===== config.mk =====
export PLATFORM = asap7
export DESIGN_NAME = seq_pattern_tx
export DESIGN_NICKNAME = d
export VERILOG_FILES = /design/src/rtl/seq_pattern_tx.sv
export SDC_FILE = /design/constraint.sdc
export NUM_CORES = 1
export LEC_CHECK = 0
export BUFFER_PORTS_ARGS = -buffer_cell BUFx2_ASAP7_75t_R
export CAP_MARGIN = 20
export CELL_PAD_IN_SITES_DETAIL_PLACEMENT = 0
export CELL_PAD_IN_SITES_GLOBAL_PLACEMENT = 1
export CORE_ASPECT_RATIO = 0.9
export CORE_MARGIN = 2
export CORE_UTILIZATION = 43
export CORNER = TC
export DETAILED_ROUTE_END_ITERATION = 7
export PLACE_DENSITY_LB_ADDON = 0.1
export REMOVE_ABC_BUFFERS = 1
export SETUP_SLACK_MARGIN = 15.0
export SLEW_MARGIN = 20
export SYNTH_ARGS = -nofsm -noshare
export SYNTH_HDL_FRONTEND = slang
export SYNTH_SLANG_ARGS = --single-unit

===== constraint.sdc =====
# times in ps, capacitances in fF
create_clock -name clk -period 242 [get_ports clk]
set_input_delay 12.1 -clock clk [delete_from_list [all_inputs] [get_ports clk]]
set_output_delay 12.1 -clock clk [all_outputs]
set_load 2 [all_outputs]

===== src/rtl/seq_pattern_tx.sv =====
// Serial pattern transmitter: accepts parallel words over valid/ready, shifts them
// out one bit per clock with optional inter-word gap, flags 1111/1001 windows.
//
// Ports:
//   clk        sole clock, rising edge
//   rst        asynchronous active-low reset
//   in_data    word to transmit (WIDTH bits)
//   in_valid   in_data valid
//   in_ready   word accepted on cycle where in_valid & in_ready
//   out        registered serial bit
//   out_valid  out carries a data bit this cycle
//   hit        out_valid & last 4 emitted bits == 1111 or 1001
//   done       pulse on the cycle carrying a word's last bit

module seq_pattern_tx #(
    parameter int   WIDTH     = 8,
    parameter int   GAP       = 0,
    parameter int   MSB_FIRST = 1,
    parameter logic IDLE_BIT  = 1'b0
) (
    input  logic             clk,
    input  logic             rst,
    input  logic [WIDTH-1:0] in_data,
    input  logic             in_valid,
    output logic             in_ready,
    output logic             out,
    output logic             out_valid,
    output logic             hit,
    output logic             done
);

    localparam int CW = (WIDTH > 1) ? $clog2(WIDTH) : 1;
    localparam int GW = (GAP > 1) ? $clog2(GAP + 1) : 1;
    localparam logic [CW-1:0] LAST  = CW'(WIDTH - 1);
    localparam logic [GW-1:0] GLAST = GW'((GAP > 0) ? GAP - 1 : 0);

    typedef enum logic [1:0] {
        S_IDLE,
        S_SHIFT,
        S_GAP
    } state_t;

    state_t           state;
    state_t           state_n;
    logic [WIDTH-1:0] sreg;
    logic [CW-1:0]    cnt;
    logic [GW-1:0]    gcnt;
    logic [2:0]       hist;
    logic             out_q;
    logic             last;
    logic             hs;
    logic             load;
    logic             adv;
    logic             first_bit;
    logic             next_bit;

    // sreg holds the bits not yet on 'out', aligned so the next one
    // sits at the end that is transmitted first.
    function automatic logic [WIDTH-1:0] shl(input logic [WIDTH-1:0] v);
        return (MSB_FIRST != 0) ? (v << 1) : (v >> 1);
    endfunction

    assign last      = (cnt == LAST);
    assign first_bit = (MSB_FIRST != 0) ? in_data[WIDTH-1] : in_data[0];
    assign next_bit  = (MSB_FIRST != 0) ? sreg[WIDTH-1] : sreg[0];
    assign hs        = in_valid & in_ready;

    always_ff @(posedge clk or negedge rst) begin
        if (!rst) begin
            state <= S_IDLE;
        end else begin
            state <= state_n;
        end
    end

    always_comb begin
        state_n   = state;
        load      = 1'b0;
        adv       = 1'b0;
        in_ready  = 1'b0;
        out_valid = 1'b0;
        done      = 1'b0;
        unique case (state)
            S_IDLE: begin
                in_ready = rst;
                if (hs) begin
                    load    = 1'b1;
                    state_n = S_SHIFT;
                end
            end
            S_SHIFT: begin
                out_valid = 1'b1;
                done      = last;
                in_ready  = rst & last & (GAP == 0);
                if (!last) begin
                    adv = 1'b1;
                end else if (hs) begin
                    load = 1'b1;
                end else if (GAP != 0) begin
                    state_n = S_GAP;
                end else begin
                    state_n = S_IDLE;
                end
            end
            S_GAP: begin
                if (gcnt == GLAST) begin
                    state_n = S_IDLE;
                end
            end
            default: state_n = S_IDLE;
        endcase
    end

    always_ff @(posedge clk or negedge rst) begin
        if (!rst) begin
            sreg  <= '0;
            cnt   <= '0;
            gcnt  <= '0;
            hist  <= 3'b000;
            out_q <= IDLE_BIT;
        end else begin
            // only real data bits enter the history
            if (out_valid) begin
                hist <= {hist[1:0], out_q};
            end
            if (load) begin
                sreg  <= shl(in_data);
                out_q <= first_bit;
                cnt   <= '0;
            end else if (adv) begin
                sreg  <= shl(sreg);
                out_q <= next_bit;
                cnt   <= cnt + 1'b1;
            end else begin
                out_q <= IDLE_BIT;
                cnt   <= '0;
            end
            if (state == S_GAP && state_n == S_GAP) begin
                gcnt <= gcnt + 1'b1;
            end else begin
                gcnt <= '0;
            end
        end
    end

    assign out = out_q;
    assign hit = out_valid &
                 (({hist, out_q} == 4'b1111) || ({hist, out_q} == 4'b1001));

endmodule


==> flow_summary_export.csv, run 1 <==
group,metric,value,unit
timing,max_slew_margin,78.9,%
timing,post-route-period-util,93.6,%
pwr,internal_power,0.000317,W
die,start_util,46.9,%
die,die_y,8.96,µm
logic_synthesis,ys_ff_latch,15,
clock_network,clk_pin_slew_worst_paths,30,ps
routing,firstDrtPassIters,2,
routing,wl,237,µm
logic_synthesis,post-synth-top-area-cell,"DFFASRHQNx1",
timing,tns,0,ps
timing,setup_violations,0,
global_route,grt_pass1_vias,836,
logic_synthesis,synth_area_per_cell,0.143,µm²
logic_synthesis,async_reset_ff_share,100,%
layout,nets,139,
logic_synthesis,synth_area_leaders,"DFFASRHQNx1, OA21x2, AND3x1, OR3x1, INVx1",
logic_synthesis,yosysWarnings,1,
pwr,clockPowerShare,11.6,%
timing,min_period,226,ps
logic_synthesis,synth-seq-area-share,48.4,%
routing,final_antenna_net_count,0,
critical_path,critical_path_class,"flop to output pin",
clock_network,cts_sinks,15,
outcome,status,"finished, final reports clean",
clock_network,cts_tree,"done",
clock_network,htree_levels,1,
pwr,p_sw_share,33.6,%
logic_synthesis,synth-main-ff-cell,"DFFASRHQNx1",
pwr,power.share.sequential,30.0,%
global_route,gr-usage-m4,1.93,%
pwr,worst_ir_drop_vdd,12100,µV
pwr,pwr_density_cell,29400,mW/mm²
routing,drc,0,
clock_network,clk_latency,44,ps
routing,drtIter0Drc,6,
die,num_rows,17,
global_route,use_m3,5.98,%
clock_network,cts_root_buf,"BUFx2",
critical_path,worstPathCellList,"OR3x2 -> NAND2x2 -> AND2x4 -> BUFx6f",
timing,drv_slew,0,
logic_synthesis,synth_common_cells,"DFFASRHQNx1, INVx1, OA21x2",
pwr,power_switching,0.000160,W
pwr,power_leakage,11.7,nW
die,io_pins,16,
timing,worst_pin_slew,67.5,ps
die,core,25.0,µm²
global_route,grt_overflow_total,0,
routing,m4_length,27,µm
logic_synthesis,post-synth-top-count-cell,"DFFASRHQNx1",
critical_path,slowest_stage,"DFFASRHQNx1",
layout,diodes,0,
flow_run,cap_viol_max_count,0,
routing,post_drt_wl_per_cell,1.47,µm
timing,hold_viol,0,
layout,area_growth,38.0,%
global_route,grt_use_m2,8.08,%
min_path,hp-class,"primary input to flop",
timing,rsz0062_at_grt,"yes",
placed_design,place_congestion,0.505,
routing,wl_m3,101,µm
logic_synthesis,ys_types,21,
timing,finClkSkew,3.89,ps
critical_path,end_kind,"output pin",
critical_path,slowest_delay,66,ps
pwr,power_frac_comb,58.5,%
global_route,grt_pass1_wl,386,µm
global_route,busiest_layer,"M2",
critical_path,cp.required,230,ps
critical_path,start_kind,"flop",
logic_synthesis,netlist_area,11.8,µm²
global_route,grt_usage,3.57,%
placed_design,post-dp-hpwl,160,µm
routing,m2Wirelength,94,µm
timing,fmax,4420,MHz
die,die_x,9.51,µm
routing,routed-via-count,892,
placed_design,io_buffers,15,
routing,viasPerCell,5.54,
critical_path,critPathTopFamily,"simple AND/OR/NAND/NOR gates",
critical_path,arrival,214,ps
logic_synthesis,synthCells,82,
critical_path,cp_max_fo,4,
layout,post-route-util,64.8,%
clock_network,clk_path_buf_depth,2,
layout,drive_gt1_share,47.2,%
critical_path,critPathBufInv,1,
logic_synthesis,yosys.area.top_type_share,48.4,%
die,dieArea,85.2,µm²
global_route,grt_start_max_net_pins,16,
clock_network,cts_buffers,3,
[layout make-up]
class,instances,area (µm²)
Inverter,12,0.583
Multi-Input combinational cell,51,5.38
Clock buffer,4,0.423
Tap cell,34,0.991
Sequential cell,15,5.69
Tie cell,15,0.656
Fill cell,155,8.82
Timing Repair Buffer,30,2.49
[cells in the final DEF, fill, tap and decap left out, types with 4 or more instances in the layout]
cell / n
TIEHIx1: 15
OA21x2: 10
NAND2x1: 5
INVx1: 11
AO21x1: 5
BUFx2: 20
AND2x2: 4
DFFASRHQNx1: 15
AND3x1: 9
OR3x1: 6
BUFx3: 11
[per-stage QoR]
stage	total power, W	instance area (µm²)	instances	worst slack (ps)	hold WS, ps
final	0.000477	16.2	161	15.5	7.02
after CTS	0.000449	15.5	155	4.91	0.888
after detailed placement	0.000374	14.4	144	42.7	30.1
after floorplan	0.000334	12.1	93	41.8	-9.06
after global routing	0.000494	16.2	161	9.86	5.40
after global placement	0.000373	14.4	144	43.9	29.6
[metal layers]
metal / vias up / part of all wire [%]
M7: - / 0
M6: 0 / 0
M5: 0 / 6.3
M4: 13 / 11
M3: 46 / 43
M2: 493 / 40
M1: 340 / -
[repair_timing]
item                                    CTS  global route
gates resized for setup                   1             6
gates cloned                              0             0
pin swaps                                 0             4
hold buffers                              3             1
endpoints found under the setup margin    3             2
setup buffers                             4             5
hold endpoints to repair                 16             1
[sequential cells by signal, indices dropped and copies added, names as in the netlist]
signal and cells:
cnt 3, hist 3, out 1, sreg 7
state 1
[worst register-to-register path, delay by kind of cell, from the launching register on]
kind / cells / stage delay (ps)
buffers and inverters: 2 / 38
AO/OA/AOI/OAI: 1 / 20
flip-flops: 1 / 66
AND/OR/NAND/NOR: 2 / 65
[kinds of logic after synthesis]
kind of cell | Yosys count | share of synthesized area, %
xor+xnor | 2 | 2.73
buf+inv | 15 | 7.07
compound gates | 17 | 15.3
simple gates | 32 | 26.2
flops | 15 | 48.4
other cells | 1 | 0.372
[power by group through the flow]
stage               logic, W  registers [W]  clock network [W]
finish              0.000279       0.000143          0.0000552
global route        0.000291       0.000145          0.0000579
CTS                 0.000251       0.000142          0.0000557
detailed placement  0.000222       0.000152                  0
global placement    0.000221       0.000151                  0
floorplan           0.000175       0.000159                  0
[worst paths after layout]
path	startpoint	to	slack, ps	depth (start not counted)
max in group asynchronous	rst	sreg[4]	191	3
max	cnt[0]	in_ready	16	4
min	in_data[2]	sreg[3]	7	3
min in group asynchronous	rst	cnt[2]	21	3
max reg2reg	cnt[0]	sreg[3]	36	5
min reg2reg	hist[2]	hist[2]	69	2
Note: power is estimated with default switching activity, not from simulation.
==> run 2: changes to the inputs <==
- ABC_AREA: not set -> 1
==> flow_summary_export.csv, run 2 <==
group,metric,value,unit
die,core,24.8,µm²
min_path,hp-class,"primary input to flop",
routing,wl_m3,98,µm
layout,final_common_cell,"BUFx2",
timing,worst_pin_slew,86.6,ps
global_route,grt_usage,3.28,%
logic_synthesis,synth_area_per_cell,0.141,µm²
layout,area_growth,40.6,%
logic_synthesis,ys_ff_latch,15,
critical_path,worstPathCellList,"NOR2x2 -> AOI21x1 -> BUFx6f -> NOR2x2 -> BUFx6f",
layout,top_register,"sreg",
clock_network,clk_path_buf_depth,2,
logic_synthesis,post-synth-top-count-cell,"INVx1",
layout,drive_gt1_share,41.0,%
die,num_rows,17,
routing,m2Wirelength,78,µm
global_route,grt_start_max_net_pins,13,
pwr,power_leakage,11.5,nW
timing,min_period,227,ps
critical_path,arrival,215,ps
placed_design,io_buffers,15,
logic_synthesis,synth-main-ff-cell,"DFFASRHQNx1",
placed_design,place_area,14.2,µm²
critical_path,end_kind,"output pin",
routing,final_antenna_net_count,0,
critical_path,start_kind,"flop",
timing,setup_violations,0,
routing,drc,0,
die,die_x,9.46,µm
clock_network,cts_tree,"done",
min_path,hold_depth,4,
layout,final_cell_area,16.2,µm²
layout,most-common-layout-cells,"BUFx2, INVx1, NAND2x1, DFFASRHQNx1, TIEHIx1",
critical_path,cp.required,230,ps
logic_synthesis,netlist_area,11.5,µm²
logic_synthesis,post-synth-top-area-cell,"DFFASRHQNx1",
clock_network,clk_latency,43,ps
pwr,pwr_density_cell,21800,mW/mm²
layout,largestRegisters,"sreg: 7 flops, cnt: 3 flops, hist: 3 flops",
logic_synthesis,yosys.area.top_type_share,49.3,%
logic_synthesis,synthCells,82,
timing,tns,0,ps
die,io_pins,16,
placed_design,dp.cells,146,
placed_design,place_congestion,0.500,
die,dieArea,84.3,µm²
flow_run,cap_viol_max_count,0,
routing,viasPerCell,4.74,
clock_network,cts_root_buf,"BUFx2",
timing,finClkSkew,3.59,ps
layout,diodes,0,
logic_synthesis,synth_common_cells,"INVx1, DFFASRHQNx1, NAND2x1",
critical_path,r2r_cells,7,
routing,m4_length,20,µm
critical_path,slowest_delay,74,ps
timing,hold_viol,0,
clock_network,clk_pin_slew_worst_paths,29,ps
logic_synthesis,async_reset_ff_share,100,%
global_route,grt_pass1_vias,842,
logic_synthesis,synth-seq-area-share,49.3,%
global_route,grt_overflow_total,0,
clock_network,cts_sinks,15,
logic_synthesis,ys_types,18,
critical_path,critical_path_class,"flop to output pin",
layout,fillers,157,
timing,post-route-period-util,93.9,%
clock_network,cts_buffers,3,
clock_network,htree_levels,1,
routing,post_drt_wl_per_cell,1.25,µm
outcome,status,"finished, final reports clean",
routing,firstDrtPassIters,2,
die,die_y,8.91,µm
placed_design,post-dp-hpwl,166,µm
timing,fmax,4400,MHz
layout,largest_reg_flops,7,
pwr,finalPower,0.000353,W
die,start_util,46.5,%
critical_path,slowest_stage,"DFFASRHQNx1",
timing,rsz0062_at_grt,"yes",
layout,nets,146,
pwr,worst_ir_drop_vdd,10600,µV
critical_path,cp_max_fo,3,
layout,final_cells,168,
routing,wl,210,µm
timing,max_slew_margin,72.9,%
logic_synthesis,synth_area_leaders,"DFFASRHQNx1, NAND2x1, AOI21x1, AND2x2, INVx1",
logic_synthesis,yosysWarnings,1,
routing,routed-via-count,796,
timing,drv_slew,0,
routing,drtIter0Drc,20,
global_route,grt_pass1_wl,356,µm
run 2: cell count changes in the layout (fill, tap and decap cells not counted), moves of 3 or more:
cell     delta
NAND2x1    +10
BUFx2       +9
OA21x2      -9
AOI21x1     +8
AND3x1      -7
OR3x1       -6
INVx1       +5
AND2x2      +4
BUFx3       -3
NOR2x1      +3
run 2: final timing paths:
path | from | end | slack, ps
setup reg to reg | cnt[1] | sreg[4] | 15
setup / recovery | cnt[1] | in_ready | 15
min in group asynchronous | rst | sreg[3] | 10
hold / removal | in_data[1] | sreg[2] | 0.8
hold reg to reg | sreg[1] | sreg[1] | 55
max in group asynchronous | rst | sreg[5] | 209
run 2: stage by stage:
| stage | util [%] | hold slack [ps] | setup WS, ps |
|---|---|---|---|
| floorplan | - | -9.06 | -0.604 |
| global placement | 57.3 | 10.5 | 14.0 |
| detailed placement | 57.3 | 10.6 | 9.28 |
| CTS | 64.8 | 1.38 | 10.7 |
| global route | 65.4 | 0.0248 | 5.40 |
| finish | 65.4 | 0.781 | 14.8 |
run 2: routing by layer:
metal	share of wire (%)	vias up	global-route usage (%)
M1	-	332	-
M2	37	414	6.55
M3	47	38	6.16
M4	9.5	12	1.69
M5	5.7	0	1.73
M6	0	0	0
M7	0	-	0
run 2: cell families (layout without fill, tap and decap cells):
kind of cell           after synthesis  in the layout  share of synthesized area (%)
DFF                                 15             15                           49.3
other                                1             15                          0.379
and+or+nand+nor                     33             33                           27.9
AOI/OAI and AO/OA                   14             14                           13.1
buffers and inverters               19             57                           9.23
run 2: critical path: cells and delay by family, from the launching register on:
kind	cells	cell delay, ps
buffers and inverters	2	46
flip-flops	1	73
AND/OR/NAND/NOR	2	27
AO/OA/AOI/OAI	1	24
run 2: area by class of cell:
class                           instances  area, µm²  share of cell area (%)
Clock buffer                            4      0.423                    2.61
Inverter                               17      0.773                    4.77
Multi-Input combinational cell         47       4.80                    29.6
Sequential cell                        15       5.69                    35.1
Tap cell                               34      0.991                    6.12
Tie cell                               15      0.656                    4.05
Timing Repair Buffer                   36       2.89                    17.8
run 2: power breakdown:
group          internal (W)  total (W)  switching [W]
registers          0.000105   0.000123      0.0000177
logic             0.0000844   0.000176      0.0000913
clock network     0.0000300  0.0000545      0.0000245
run 2: what timing repair did:
item | 4_1_cts | 5_1_grt
endpoints found under the hold margin | 23 | 1
endpoints found under the setup margin | 9 | 7
pin swaps | 2 | 1
gates resized for setup | 4 | 0
setup buffers | 5 | 1
hold buffers | 11 | 1
cloned | 0 | 0
==> run 3: changes to the inputs <==
==> constraint.sdc (replaced) <==
# times in ps, capacitances in fF
create_clock -name clk -period 242 [get_ports clk]
set_input_delay 12.1 -clock clk [delete_from_list [all_inputs] [get_ports clk]]
set_output_delay 12.1 -clock clk [all_outputs]
set_load 10 [all_outputs]
==> flow_summary_export.csv, run 3 (synthesis gave the netlist of run 2 again) <==
group,metric,value,unit
outcome,status,"finished, final reports clean",
layout,final_cells,172,
die,io_pins,16,
timing,max_slew_margin,83.1,%
routing,firstDrtPassIters,2,
pwr,p_sw_share,40.4,%
routing,viasPerCell,4.77,
clock_network,cts_root_buf,"BUFx2",
timing,drv_slew,0,
layout,nets,150,
pwr,pwr_density_cell,23500,mW/mm²
placed_design,place_congestion,0.500,
routing,final_antenna_net_count,0,
die,num_rows,17,
global_route,grt_pass1_vias,859,
layout,largest_reg_flops,7,
die,dieArea,84.3,µm²
clock_network,htree_levels,1,
layout,area_growth,45.9,%
timing,min_period,229,ps
timing,setup_violations,0,
critical_path,critical_path_class,"flop to output pin",
layout,largestRegisters,"sreg: 7 flops, cnt: 3 flops, hist: 3 flops",
layout,top_register,"sreg",
timing,finClkSkew,3.64,ps
clock_network,cts_tree,"done",
clock_network,clk_pin_slew_worst_paths,29,ps
critical_path,slowest_stage,"DFFASRHQNx1",
timing,fin_ws,12.8,ps
timing,hold_viol,0,
timing,whs,0.684,ps
critical_path,arrival,217,ps
pwr,clockPowerShare,13.8,%
clock_network,clk_path_buf_depth,2,
pwr,power_switching,0.000160,W
timing,rsz0062_at_grt,"yes",
pwr,worst_ir_drop_vdd,10700,µV
global_route,grt_overflow_total,0,
die,start_util,46.5,%
layout,drive_gt1_share,42.8,%
placed_design,io_buffers,15,
flow_run,cap_viol_max_count,0,
die,core,24.8,µm²
min_path,hp-class,"primary input to flop",
layout,fillers,149,
die,die_x,9.46,µm
routing,routed-via-count,821,
die,die_y,8.91,µm
critical_path,start_kind,"flop",
placed_design,place_area,14.2,µm²
critical_path,worstPathCellList,"NOR2x2 -> AOI21x1 -> BUFx6f -> NOR2x2 -> BUFx6f",
clock_network,cts_buffers,3,
layout,post-route-util,67.9,%
routing,drtIter0Drc,31,
routing,drc,0,
timing,fmax,4360,MHz
routing,wl,217,µm
global_route,grt_pass1_wl,357,µm
timing,worst_pin_slew,54.1,ps
layout,seqCellArea,5.69,µm²
critical_path,slowest_delay,74,ps
layout,final_common_cell,"BUFx2",
global_route,grt_usage,3.33,%
layout,diodes,0,
pwr,power_leakage,12.9,nW
critical_path,cp.required,230,ps
layout,multi_input_area,4.80,µm²
placed_design,dp.cells,146,
placed_design,post-place-ws,9.28,ps
pwr,power_frac_comb,55.3,%
global_route,grt_start_max_net_pins,13,
routing,post_drt_wl_per_cell,1.26,µm
placed_design,post-dp-hpwl,166,µm
pwr,internal_power,0.000236,W
clock_network,clk_latency,44,ps
timing,post-route-period-util,94.7,%
critical_path,end_kind,"output pin",
clock_network,cts_sinks,15,
pwr,power.share.sequential,30.8,%
critical_path,cp_max_fo,8,
layout,most-common-layout-cells,"BUFx2, INVx1, NAND2x1, DFFASRHQNx1, TIEHIx1",
layout,final_cell_area,16.8,µm²
## run 3: cell count changes in the layout (fill, tap and decap cells not counted)
cell and delta:
BUFx6f +4, BUFx2 -2, BUFx3 +2
## run 3: path summary, 6_finish.rpt
check / slack [ps] / endpoint / depth (start not counted) / startpoint
worst min-delay path: 0.7 / sreg[2] / 4 / in_data[1]
min in group asynchronous: 11 / sreg[3] / 4 / rst
worst max register to register: 13 / sreg[4] / 7 / cnt[1]
worst max-delay path: 13 / in_ready / 5 / cnt[1]
max in group asynchronous: 209 / hist[1] / 4 / rst
worst min register to register: 55 / sreg[1] / 1 / sreg[1]
## run 3: power by group through the flow
stage | logic, W | registers [W] | clock network (W)
2_1_floorplan | 0.000133 | 0.000128 | 0
3_3_place_gp | 0.000164 | 0.000126 | 0
3_5_place_dp | 0.000165 | 0.000127 | 0
4_1_cts | 0.000205 | 0.000122 | 0.0000548
5_1_grt | 0.000228 | 0.000123 | 0.0000574
6_report | 0.000219 | 0.000122 | 0.0000548
## run 3: cell type report
| type | count | share of cell area (%) |
|---|---|---|
| tap | 34 | 5.89 |
| multi-input combinational | 47 | 28.5 |
| inverter | 17 | 4.59 |
| timing repair buffer | 40 | 20.8 |
| clock buffer | 4 | 2.51 |
| tie | 15 | 3.90 |
| sequential | 15 | 33.8 |
## run 3: critical path, delay by kind of cell (launching register included)
kind            cells  cell delay, ps
simple gates        2              28
buf+inv             2              50
compound gates      1              20
flops               1              74
## run 3: repair_timing
item | CTS | global route
gates resized for setup | 7 | 4
hold buffers | 11 | 1
pin swaps | 2 | 2
setup endpoints to repair | 9 | 3
setup buffers | 8 | 2
hold endpoints to repair | 23 | 1
## run 3: layer usage
| metal | global-route usage (%) | routed length, µm | up-vias |
|---|---|---|---|
| M2 | 6.34 | 81 | 425 |
| M5 | 1.73 | 13 | 0 |
| M1 | - | - | 340 |
| M4 | 1.69 | 18 | 15 |
| M7 | 0 | 0 | - |
| M3 | 6.53 | 103 | 41 |
| M6 | 0 | 0 | 0 |
## run 3: metrics by stage
stage | total power (W) | setup TNS, ps
after CTS | 0.000382 | 0
after floorplan | 0.000260 | -4.96
after detailed placement | 0.000292 | 0
final | 0.000396 | 0
after global placement | 0.000290 | 0
after global routing | 0.000409 | 0
